## src/rtl/regfile_wb_ctrl.sv

```systemverilog
// Writeback controller: arbitrates NREQ writeback sources onto the register-file write
// port and tracks destinations awaiting writeback. Define REGFILE_WB_RR_EN for round-robin.
module regfile_wb_ctrl #(
    parameter int NREQ = 3,
    parameter int XLEN = 32
) (
    input  logic                 clk,
    input  logic                 reset,
    input  logic [NREQ-1:0]      req_valid,
    input  logic [NREQ*5-1:0]    req_rd,
    input  logic [NREQ*XLEN-1:0] req_data,
    output logic [NREQ-1:0]      req_ready,
    input  logic                 issue_valid,
    input  logic [4:0]           issue_rd,
    input  logic [4:0]           rs1,
    input  logic [4:0]           rs2,
    output logic                 rs1_busy,
    output logic                 rs2_busy,
    output logic                 wr_en,
    output logic [4:0]           wr_rd,
    output logic [XLEN-1:0]      wr_data
);
    // Handshake: requester i transfers in a cycle where req_valid[i] & req_ready[i];
    // it holds req_valid/req_rd/req_data stable until then. req_ready is one-hot or 0.
    logic [NREQ-1:0] grant;
    logic            hs;
    logic [4:0]      sel_rd;
    logic [XLEN-1:0] sel_data;

    logic            wr_en_q, wr_en_d;
    logic [4:0]      wr_rd_q, wr_rd_d;
    logic [XLEN-1:0] wr_data_q, wr_data_d;
    logic [31:0]     busy_q, busy_d;

`ifdef REGFILE_WB_RR_EN
    localparam int PW = (NREQ > 1) ? $clog2(NREQ) : 1;

    logic [PW-1:0] ptr_q, ptr_d;
    logic [PW-1:0] gidx;

    // Search starts at the pointer and wraps around modulo NREQ.
    always_comb begin
        logic [PW:0] idx;
        logic        found;
        idx   = '0;
        found = 1'b0;
        grant = '0;
        for (int k = 0; k < NREQ; k++) begin
            idx = {1'b0, ptr_q} + (PW+1)'(k);
            if (idx >= (PW+1)'(NREQ)) begin
                idx = idx - (PW+1)'(NREQ);
            end
            if (!found && req_valid[idx[PW-1:0]]) begin
                grant[idx[PW-1:0]] = 1'b1;
                found              = 1'b1;
            end
        end
    end

    always_comb begin
        gidx = '0;
        for (int i = 0; i < NREQ; i++) begin
            if (grant[i]) begin
                gidx = PW'(i);
            end
        end
    end

    always_comb begin
        ptr_d = ptr_q;
        if (hs) begin
            ptr_d = (gidx == PW'(NREQ - 1)) ? '0 : gidx + PW'(1);
        end
    end

    always_ff @(posedge clk) begin
        if (reset) begin
            ptr_q <= '0;
        end else begin
            ptr_q <= ptr_d;
        end
    end
`else
    always_comb begin
        logic found;
        found = 1'b0;
        grant = '0;
        for (int i = 0; i < NREQ; i++) begin
            if (!found && req_valid[i]) begin
                grant[i] = 1'b1;
                found    = 1'b1;
            end
        end
    end
`endif

    // No grant is visible while reset is held, so reset dominates any handshake.
    assign req_ready = reset ? '0 : grant;
    assign hs        = |req_ready;

    always_comb begin
        sel_rd   = '0;
        sel_data = '0;
        for (int i = 0; i < NREQ; i++) begin
            if (grant[i]) begin
                sel_rd   = req_rd[i*5 +: 5];
                sel_data = req_data[i*XLEN +: XLEN];
            end
        end
    end

    always_comb begin
        wr_en_d   = hs && (sel_rd != 5'd0);
        wr_rd_d   = hs ? sel_rd : wr_rd_q;
        wr_data_d = hs ? sel_data : wr_data_q;
    end

    // A fresh issue to the same register outranks the retiring write: new producer pending.
    always_comb begin
        busy_d = busy_q;
        if (wr_en_q) begin
            busy_d[wr_rd_q] = 1'b0;
        end
        if (issue_valid && (issue_rd != 5'd0)) begin
            busy_d[issue_rd] = 1'b1;
        end
        busy_d[0] = 1'b0;
    end

    always_ff @(posedge clk) begin
        if (reset) begin
            wr_en_q   <= 1'b0;
            wr_rd_q   <= '0;
            wr_data_q <= '0;
            busy_q    <= '0;
        end else begin
            wr_en_q   <= wr_en_d;
            wr_rd_q   <= wr_rd_d;
            wr_data_q <= wr_data_d;
            busy_q    <= busy_d;
        end
    end

    assign wr_en    = wr_en_q;
    assign wr_rd    = wr_rd_q;
    assign wr_data  = wr_data_q;
    assign rs1_busy = busy_q[rs1];
    assign rs2_busy = busy_q[rs2];

endmodule
```

## config.mk

```make
export PLATFORM = ihp-sg13g2
export DESIGN_NAME = regfile_wb_ctrl
export DESIGN_NICKNAME = d
export VERILOG_FILES = /design/src/rtl/regfile_wb_ctrl.sv
export SDC_FILE = /design/constraint.sdc
export NUM_CORES = 1
export LEC_CHECK = 0
export BUFFER_PORTS_ARGS = -buffer_cell sg13g2_buf_2
export CORE_MARGIN = 35
export CORE_UTILIZATION = 54
export CTS_BUF_LIST = sg13g2_buf_8
export DETAILED_ROUTE_END_ITERATION = 8
export HOLD_SLACK_MARGIN = 0.06
export PLACE_DENSITY = 0.86
export SKIP_LAST_GASP = 1
export SLEW_MARGIN = 20
export SYNTH_ARGS = -nofsm -noshare
export SYNTH_HDL_FRONTEND = slang
export SYNTH_SLANG_ARGS = --single-unit
```

## constraint.sdc

```tcl
create_clock -name clk -period 1.11 [get_ports clk]
set_input_delay 0.111 -clock clk [delete_from_list [all_inputs] [get_ports clk]]
set_output_delay 0.111 -clock clk [all_outputs]
set_load 0.03 [all_outputs]
```

After elaboration in Yosys (flattened, before gate mapping)
Index checks and enable logic that the tools add are counted.
- flip-flop bits (word level): 70
- input port bits: 132
- output and inout bits: 43
- $lt $le $gt $ge: 6
- mux-type cells: 21
- bitwise operators: 3
- reductions and logical operators: 11
- operators with widths (operator ; count):
    $mux 32 ; 5
    $and 32x32->32 ; 1
    $not 32->32 ; 1
    $or 32x32->32 ; 1
    $lt 5x6->1 const B ; 4
    $mux 5 ; 3
    $bmux 1 s5 ; 2
    $demux 1 s5 ; 2
    $ge 5x1->1 const B ; 2
    $reduce_bool 5->1 ; 2
    $mux 1 ; 8
    $logic_and 1x1->1 ; 6
    $mux 3 ; 1
    $reduce_or 3->1 ; 1
    $logic_not 1->1 ; 2

Depth between registers and ports, before layout
Gate-level depths: netlist (run 1).
- depth in word-level cells: 10
- mapped depth: 8

Least setup slack after synthesis (run 1)
No wires, ideal clock.
- path kind: input to output
- start point: in req_valid[0]
- end point: out req_ready[2]
- data arrival time: 878 ps
- slack: 121 ps
- stages on the path: 4
- buffers on the path: 3
- cell sequence: buf_4 buf_8 buf_1 nor4_1
- cells in the longest elaborated chain, start to end: 8
- RTL lines (item ; line ; RTL):
    start, declared ; 9 ; input logic [NREQ-1:0] req_valid,
    $mux 1 (*) ; 89 ; if (!found && req_valid[i]) begin
    $logic_not 1->1 ; 89 ;
    $logic_and 1x1->1 ; 89 ;
    $mux 1 (*) ; 89 ;
    $logic_not 1->1 (*) ; 89 ;
    $logic_and 1x1->1 (*) ; 89 ;
    $mux 1 (*) ; 89 ;
    $mux 3 (*) ; 98 ; assign req_ready = reset ? '0 : grant;
    end, declared ; 12 ; output logic [NREQ-1:0] req_ready,
Every way passes the cells marked *; elsewhere a longest branch is shown, timed or not.

Worst setup path after layout (run 1)
- start point: reg busy_q[20]
- end point: out rs2_busy
- cells in the longest elaborated chain, start to end: 2
- RTL lines (item ; line ; RTL):
    start, declared ; 33 ; logic [31:0] busy_q, busy_d;
    start signal, assigned ; 140 ; busy_q <= busy_d;
    $bmux 1 s5 ; 148 ; assign rs2_busy = busy_q[rs2];
    $mux 1 (not written as such) ; 148 ;
    end, declared ; 18 ; output logic rs2_busy,
Every way passes these cells. The select of a mux whose other input is x is not followed.

==> results.txt, run 1 <==
Status - finished with violations
Failing checks - max-fanout violations, negative setup slack
Max IR drop VDD - 7460 uV
Worst Tran Pin Value - 394 ps
Worst endpoint required time - 1000 ps
RSZ-0062 raised after global routing - yes
Register area - 0.00339 sq mm
Worst-path clk slew - 30 ps
Worst path slowest cell - mux4_1
Die height - 197 microns
Crit path DAT - 1030 ps
Leakage - 337 nW
Area occupied by multi-input gates - 0.00448 sq mm
Cell at the root of the clock tree - buf_8
Post-Synthesis Cells - 598
N_taps - 0
Buf/Inv on CP - 1
Via density per instance - 5.94
# placed instances - 864
Metal4 routed WL - 1400 microns
Hold-fix buffers, CTS - 0
Cts bufs inserted - 17
Final WL - 25600 microns
Chip Width - 197 microns
Clk Latency, worst-skew pair - 230 ps
Synthesis Warnings - 1
# DRC - 0
Setup ws final - -34.6 ps
Area Growth Syn to Fin - 27.8%
Post-synthesis sequential area ratio - 38.6%
Critical Path End Type - primary output
CTS tree - done
Post-Synthesis Cell Area - 0.00875 sq mm
H-tree depth - 4
Nets - 1016
Diode count - 0
Fmax - 874 MHz
Setup crit start kind - register
Synth cell types - 28
Kind of critical path - reg -> out
Crit-path leading delay family - simple AND/OR/NAND/NOR gates
GRT Resource Usage Total - 8.59%
Max-fanout violation count - 1
Power Density - 571 mW/mm^2
Post-layout min period - 1140 ps
FF-to-FF Start - wr_en
Hpwl dp - 21800 microns
Core box area - 0.0154 sq mm
Hold WS - 154 ps
Largest net degree at the start of global routing - 17
Drt wl/cell - 28.6 microns
Design Power - 0.00638 W
#FFs+latches synth - 69
Syn_area_per_cell - 14.6 sq um
Clock Sinks - 69
Fraction of layout cells with a size suffix above 1 - 28.7%
Endpoints failing setup - 2
Crit-path cells - mux4_1 > nor3_2 > nor2_1 > nand3_1 > nand3_1 > buf_2
Maximum buffer depth of the clock tree - 2
Overall die area - 0.0389 sq mm
Metal3 wire length - 10900 microns
Initial Util - 56.9%
Most used cell, CP - nand3_1
Crit path from - busy_q[20]
I/O Pins - 175
Critical path fanouts, max - 3
Vias in the first global route - 5101
Slew headroom - 84.3%
Wl on Metal2 - 13300 microns
Routed Antenna Nets - 0
Hold_sp - req_data[14]
Top FF cell, synth - dfrbpq_1
Rows - 32
Final non-filler cell total - 893
Drt first pass iters - 5
Filler instances - 724
Min-Delay Path Class - in -> reg
Initial DRC count - 449
Final Hold Fails - 0
Maxcap violations - 0
Initial antenna violation count - 0
First-pass GRT wire length - 37600 microns
Grt total ovfl - 0
PortBufs - 174
Fin crit share - 103%
Final Skew - 7.92 ps
Via count - 5307
GPL Wtd Cong - 0.633
CP peak stage delay - 210 ps
Slew Viols, Final - 0
## cells in the mapped netlist (3+ instances only)
cell / number / area, sq um
buf_8: 15 / 354
nor3_1: 10 / 90.7
buf_4: 8 / 116
a221oi_1: 6 / 87.1
buf_1: 16 / 116
mux4_1: 6 / 229
and2_1: 3 / 27.2
nand3b_1: 9 / 114
a21oi_1: 56 / 508
nand2_2: 20 / 218
o21ai_1: 75 / 680
nor2_1: 13 / 94.3
nor2b_1: 41 / 372
mux2_1: 6 / 109
a22oi_1: 37 / 401
nand3_1: 8 / 72.6
nand4_1: 6 / 65.3
nand2b_1: 17 / 154
a21oi_2: 19 / 276
dfrbpq_1: 69 / 3380
nand2_1: 127 / 922
inv_1: 10 / 54.4
buf_2: 13 / 118
buf_16: 3 / 136
## metrics by stage
stage | util (%) | TNS (ps) | instance area, sq um | setup slack (ps)
final | 72.7 | -59.6 | 11200 | -34.6
after global routing | 72.7 | -258 | 11200 | -133
after CTS | 72.6 | -91.0 | 11200 | -48.4
after detailed placement | 69.4 | -506 | 10700 | -71.8
after global placement | 69.3 | 0 | 10700 | 72.6
after floorplan | - | 0 | 9240 | 121
## flip-flops by register name, indices dropped and copies added (netlist names)
name	flops
wr_data	32
busy_q	31
wr_rd	5
wr_en	1
## timing repair
| action | CTS | global route |
|---|---|---|
| endpoints found under the setup margin | 2 | 2 |
| setup buffers | 1 | 0 |
| cloned | 0 | 0 |
| pin swaps | 12 | 3 |
| gates resized for setup | 6 | 1 |
## final timing paths
check | endpoint | slack (ps) | cells after the start
setup reg to reg | busy_q[12] | 120 | 5
hold reg to reg | wr_data[27] | 290 | 2
hold / removal | wr_data[14] | 150 | 5
setup / recovery | rs2_busy | -30 | 6
## final cells by class
cell class / instances / area share, %
Multi-Input combinational cell: 463 / 40.1
Sequential cell: 69 / 30.3
Inverter: 10 / 0.487
Timing Repair Buffer: 254 / 20.5
Clock buffer: 17 / 3.59
Clock inverter: 11 / 0.536
Tie cell: 69 / 4.48
## layout by cell type, fill, tap and decap left out, types with 4 or more instances in the layout
| cell | Yosys | layout |
|---|---|---|
| mux4_1 | 6 | 6 |
| mux2_1 | 6 | 6 |
| nand2_1 | 127 | 127 |
| nor2b_1 | 41 | 41 |
| tiehi | 1 | 69 |
| a221oi_1 | 6 | 6 |
| nand3_1 | 8 | 8 |
| nand4_1 | 6 | 6 |
| buf_8 | 15 | 23 |
| buf_2 | 13 | 183 |
| dfrbpq_2 | 0 | 4 |
| nand2_2 | 20 | 20 |
| dfrbpq_1 | 69 | 65 |
| o21ai_1 | 75 | 75 |
| nand3b_1 | 9 | 9 |
| inv_1 | 10 | 21 |
| buf_1 | 16 | 62 |
| nand2b_1 | 17 | 17 |
| a21oi_2 | 19 | 19 |
| nor2_1 | 13 | 13 |
| nor3_1 | 10 | 8 |
| a21oi_1 | 56 | 56 |
| a22oi_1 | 37 | 37 |
## logic make-up (layout without fill, tap and decap cells)
family                 count (synthesis)  in the layout  synth area share, %
AO/OA/AOI/OAI                        193            193                 22.3
buffers and inverters                 65            292                 10.2
flip-flops                            69             69                 38.6
multiplexers                          12             12                 3.86
other                                  1             69               0.0830
AND/OR/NAND/NOR                      258            258                 24.9
## routing by layer
| metal | vias up | track usage, % | share of wire, % |
|---|---|---|---|
| Metal3 | 249 | 12.8 | 42 |
| Metal2 | 2410 | 22.6 | 52 |
| Metal5 | - | 0 | 0.063 |
| Metal1 | 2644 | - | - |
| Metal4 | 4 | 0.0446 | 5.5 |
## tightest hold or removal path: stages
cell	delay [ps]
buf_2	60
nand2_1	40
o21ai_1	40
nand2_1	40
a21oi_1	50
## power by group
group	switching [W]	internal, W	total (W)
combinational	0.000561	0.000426	0.000987
sequential	0.0000515	0.00349	0.00354
clock	0.000715	0.00114	0.00186
(Power assumes the default switching activity.)
==> run 2: changes to the inputs <==
Settings changed: CORE_MARGIN 35 to default, PLACE_DENSITY 0.86 to 0.87.
Clock period 1.11 ns to 1.14 ns, I/O delays scaled along.
==> run 2 against run 1 <==
The run still ends with max-fanout violations, negative setup slack unresolved; worst setup slack got worse by 45 ps; via count fell by 0.49%; worst hold slack improved by 13 ps; sequential power fell by 3%; utilization fell by 2.2 points; first-iteration DRC count fell by 32%; power fell by 2.9%; routed wire length fell by 13%; register-to-register slack improved by 70 ps; critical endpoint is now rs1_busy.
==> results.txt, run 2 (synthesized netlist as in run 1, its figures left out) <==
Vias in the first global route - 5274 (+3.4%)
Slew Viols, Final - 0 (unchanged)
Chip Width - 162 microns (-18%)
N_taps - 0 (unchanged)
Hold_sp - req_data[8]
Crit-path cells - nand2b_1 > o21ai_1 > a221oi_1 > nand4_1 > nand3_1 > buf_2
Clock Sinks - 69 (unchanged)
Rows - 33 (+3.1%)
Via density per instance - 5.95 (about the same)
Maximum buffer depth of the clock tree - 2 (unchanged)
Drt first pass iters - 5 (unchanged)
Post-DP Area - 0.0106 sq mm (-0.48%)
GRT Resource Usage Total - 11.4% (+2.8 points)
Final setup TNS - -133 ps (-73.6 ps)
Post-layout min period - 1220 ps
Fmax - 820 MHz
Min-Delay Path Class - in -> reg
Failing checks - max-fanout violations, negative setup slack
Nets - 1011 (-0.49%)
Worst Tran Pin Value - 419 ps (+25.5 ps)
CTS tree - done
Largest net degree at the start of global routing - 17 (unchanged)
# placed instances - 856 (-0.93%)
CP peak stage delay - 210 ps (about the same)
PortBufs - 174 (unchanged)
Hold-fix buffers, CTS - 0 (unchanged)
Diode count - 0 (unchanged)
Crit path DAT - 1110 ps (+80 ps)
Initial DRC count - 307 (-32%)
Initial Util - 55.3% (-1.5 points)
First-pass GRT wire length - 34400 microns (-8.5%)
RSZ-0062 raised after global routing - yes
I/O Pins - 175 (unchanged)
Area Growth Syn to Fin - 27.3%
Hold Path End - wr_data[8]
Overall die area - 0.0263 sq mm (-32%)
Worst endpoint required time - 1030 ps (+30 ps)
FF-to-FF Start - wr_en
Routed Antenna Nets - 0 (unchanged)
Core box area - 0.0158 sq mm (+2.7%)
Critical path fanouts, max - 3 (unchanged)
Die height - 162 microns (-18%)
Critical Path End Type - primary output
Number of flip-flops in the largest register - 32 (unchanged)
Kind of critical path - reg -> out
Worst-path clk slew - 30 ps (about the same)
Slew headroom - 83.3% (-1.0 points)
Hpwl dp - 18600 microns (-15%)
Maxcap violations - 0 (unchanged)
Crit-path leading delay family - simple AND/OR/NAND/NOR gates
Hold path depth - 5 (unchanged)
# DRC - 0 (unchanged)
Final non-filler cell total - 888 (-0.56%)
Commonest non-fill, non-tap cell in the layout - buf_2
Setup crit start kind - register
Setup ws final - -79.7 ps (-45.1 ps)
Worst R2R End - busy_q[20]
Final Hold Fails - 0 (unchanged)
Max IR drop VDD - 10500 uV (+41%)
Clk Latency, worst-skew pair - 220 ps (about the same)
Final Skew - 4.70 ps (-3.22 ps)
Most frequent cells in the layout - buf_2, nand2_1, o21ai_1
Worst path slowest cell - a221oi_1
FF-to-FF setup slack - 190 ps (+70 ps)
Fin crit share - 107%
Reg2Reg Depth - 5 (unchanged)
Crit path from - busy_q[27]
Status - finished with violations
Initial antenna violation count - 0 (unchanged)
Max-fanout violation count - 1 (unchanged)
Fin area - 0.0111 sq mm (-0.39%)
Fraction of layout cells with a size suffix above 1 - 28.8% (+0.16 points)
Leakage - 358 nW (+6.2%)
Fin util - 70.4% (-2.2 points)
Cts bufs inserted - 17 (unchanged)
GPL Wtd Cong - 0.633 (about the same)
Pre-CTS WS - 41.2 ps (+113 ps)
H-tree depth - 4 (unchanged)
Area occupied by multi-input gates - 0.00447 sq mm (-0.32%)
Cell at the root of the clock tree - buf_8
Filler instances - 794 (+9.7%)
Drt wl/cell - 25.0 microns (-13%)
Power Density - 557 mW/mm^2 (-2.5%)
Register area - 0.00339 sq mm (+0.16%)
Buf/Inv on CP - 1 (unchanged)
Grt total ovfl - 0 (unchanged)
Endpoints failing setup - 2 (unchanged)
Final WL - 22200 microns (-13%)
Via count - 5281 (-0.49%)
==> run 2: timing repair <==
action | CTS | global route
hold endpoints to repair | 0 | 0
resized for setup | 6 | 1
endpoints found under the setup margin | 2 | 2
setup buffers | 0 | 4
pin swaps | 9 | 5
==> run 2: layout make-up <==
type / instances / share of cell area, %
timing repair buffer: 249 / 20.3
inverter: 10 / 0.489
clock buffer: 17 / 3.60
tie: 69 / 4.50
multi-input combinational: 463 / 40.1
clock inverter: 11 / 0.538
sequential: 69 / 30.5
==> run 2: metal layers <==
layer	GRT usage, %	wire, microns	vias to the layer above
Metal3	16.7	9320	219
Metal4	0.673	1310	0
Metal2	29.7	11500	2438
Metal1	-	-	2624
Metal5	0	0	-
==> run 2: worst reg2reg max path, stage delays in order, from the launching register on <==
cell      delay, ps
dfrbpq_1        200
nor2b_1         150
nand2b_1         80
buf_1           170
o21ai_1         140
a21oi_1         100
==> run 2: power breakdown <==
group | switching, W | internal (W)
clock | 0.000691 | 0.00111
combinational | 0.000538 | 0.000410
sequential | 0.0000499 | 0.00340
==> run 2: how the worst max path moves through the flow <==
| stage | endpoint | slack, ps | cells past startpoint |
|---|---|---|---|
| 4_1_cts | rs1_busy | -70 | 6 |
| 3_5_place_dp | rs1_busy | 40 | 7 |
| 2_1_floorplan | req_ready[2] | 150 | 4 |
| 3_3_place_gp | rs2_busy | 120 | 8 |
| 5_1_grt | rs1_busy | -150 | 6 |
| 6_report | rs1_busy | -80 | 6 |
==> run 2: stage by stage <==
step                      power [W]  hold WS, ps
after floorplan             0.00411          275
after global placement      0.00437          282
after detailed placement    0.00441          289
after CTS                   0.00621          154
after global routing        0.00641          157
final                       0.00620          168
==> run 3: changes to the inputs <==
Clock period 1.14 ns to 1.4 ns, I/O delays scaled along.
==> run 3 against run 2 <==
Sequential cell count is the same; power shrank 19%; worst setup slack gained 190 ps; the run ends with max-fanout violations unresolved; first-iteration DRC count grew 23%; combinational power shrank 21%; highest routed layer is now Metal5.
==> results.txt, run 3 (synthesized netlist as in run 1, its figures left out) <==
Status - finished with violations
Failing checks - max-fanout violations
# resized after CTS - 0 (-6)
N_taps - 0 (unchanged)
Final Skew - 3.05 ps (-1.65 ps)
Die height - 162 microns (unchanged)
Cell-internal power - 0.00398 W (-19%)
Switch Pwr - 0.00104 W (-19%)
Kind of critical path - reg -> out
Setup ws final - 115 ps (+194 ps)
Chip Width - 162 microns (unchanged)
FF-to-FF setup slack - 410 ps (+220 ps)
Fraction of layout cells with a size suffix above 1 - 27.0% (-1.8 points)
Final setup TNS - 0 ps (+133 ps)
First-pass GRT wire length - 33900 microns (-1.2%)
Critical Path End Type - primary output
Setup bufs post-CTS - 0 (unchanged)
Worst endpoint required time - 1260 ps (+230 ps)
Maxcap violations - 0 (unchanged)
Fin area - 0.0109 sq mm (-1.7%)
Maximum buffer depth of the clock tree - 2 (unchanged)
Endpoints failing setup - 0 (-2)
Initial DRC count - 378 (+23%)
Final Hold Fails - 0 (unchanged)
Diode count - 0 (unchanged)
GPL Wtd Cong - 0.640 (+1.2%)
Critical path fanouts, max - 3 (unchanged)
# DRC - 0 (unchanged)
Rows - 33 (unchanged)
Max-fanout violation count - 1 (unchanged)
CTS tree - done
Vias in the first global route - 5204 (-1.3%)
Clk Latency, worst-skew pair - 220 ps (about the same)
Post-layout min period - 1290 ps
Area Growth Syn to Fin - 25.1%
Max IR drop VDD - 12800 uV (+22%)
Most frequent cells in the layout - buf_2, nand2_1, o21ai_1
Nets - 1001 (-0.99%)
Final WL - 21900 microns (-1.1%)
Fin crit share - 91.8%
Slew headroom - 83.5% (+0.17 points)
RSZ-0062 raised after global routing - no
Core box area - 0.0158 sq mm (unchanged)
H-tree depth - 4 (unchanged)
Number of flip-flops in the largest register - 32 (unchanged)
Hold WS - 185 ps (+17.2 ps)
Clock Sinks - 69 (unchanged)
CP peak stage delay - 220 ps (about the same)
# placed instances - 850 (-0.70%)
Cell at the root of the clock tree - buf_8
Initial antenna violation count - 0 (unchanged)
Via density per instance - 5.97 (+0.33%)
Routed Antenna Nets - 0 (unchanged)
Hold-fix buffers, CTS - 0 (unchanged)
Post-DP Area - 0.0105 sq mm (-1.4%)
Crit path DAT - 1150 ps (+40 ps)
Worst-path clk slew - 30 ps (about the same)
Initial Util - 55.3% (unchanged)
Clock power share - 29.3% (+0.2 points)
Drt wl/cell - 25.0 microns (about the same)
GRT Resource Usage Total - 11.3% (-0.087 points)
Grt total ovfl - 0 (unchanged)
Comb pwr share - 14.9% (-0.4 points)
Final non-filler cell total - 878 (-1.1%)
Overall die area - 0.0263 sq mm (unchanged)
Leakage - 366 nW (+2.2%)
Switching power share of the total - 20.7% (+0.021 points)
PortBufs - 174 (unchanged)
Largest net degree at the start of global routing - 17 (unchanged)
Hpwl dp - 18400 microns (-1.1%)
Fmax - 778 MHz
Pre-CTS WS - 175 ps (+134 ps)
Seq pwr share - 55.8% (+0.2 points)
Setup crit start kind - register
Crit-path cells - nand2b_1 > o21ai_1 > a221oi_1 > nand4_1 > nand3_1 > buf_2
Drt first pass iters - 4 (-1)
Min-Delay Path Class - in -> reg
Power Density - 459 mW/mm^2 (-18%)
I/O Pins - 175 (unchanged)
Worst path slowest cell - dfrbpq_1
Worst Tran Pin Value - 415 ps (-4.31 ps)
Cts bufs inserted - 17 (unchanged)
Commonest non-fill, non-tap cell in the layout - buf_2
Slew Viols, Final - 0 (unchanged)
Via count - 5239 (-0.80%)
## run 3: changes by cell type in the layout (fill, tap and decap cells not counted), sizes merged
cell / change
buf: -10
## run 3: worst max-delay path, delay by kind of cell (launching register included)
family,cells,cell delay [ps]
compound gates,2,260
buf+inv,1,120
flops,1,220
simple gates,3,320
## run 3: final cells by class
| class | instances | area (sq um) |
|---|---|---|
| Clock buffer | 17 | 401 |
| Clock inverter | 11 | 59.9 |
| Fill cell | 800 | 4870 |
| Inverter | 10 | 54.4 |
| Multi-Input combinational cell | 463 | 4470 |
| Sequential cell | 69 | 3380 |
| Tie cell | 69 | 501 |
| Timing Repair Buffer | 239 | 2080 |
## run 3: power by group through the flow
stage / Clock [W] / Sequential (W) / Combinational [W]
floorplan: 0 / 0.00287 / 0.000471
global route: 0.00158 / 0.00281 / 0.000816
global placement: 0 / 0.00282 / 0.000715
finish: 0.00147 / 0.00280 / 0.000748
detailed placement: 0 / 0.00283 / 0.000738
CTS: 0.00150 / 0.00280 / 0.000740
## run 3: worst paths after layout
path | depth (start not counted) | start | end
setup reg to reg | 4 | wr_en | busy_q[16]
hold reg to reg | 2 | wr_data[6] | wr_data[6]
setup / recovery | 6 | busy_q[11] | rs2_busy
hold / removal | 5 | req_data[15] | wr_data[15]
## run 3: metal layers
layer | track usage (%) | vias up | wire (microns)
Metal4 | 0.845 | 2 | 1420
Metal1 | - | 2608 | -
Metal3 | 16.8 | 220 | 9310
Metal2 | 29.0 | 2409 | 11200
Metal5 | 0 | - | 3
## run 3: through the flow
step	power, W	util [%]
final	0.00502	69.2
after global routing	0.00520	69.2
after CTS	0.00504	69.2
after detailed placement	0.00357	66.3
after global placement	0.00354	66.3
after floorplan	0.00334	-
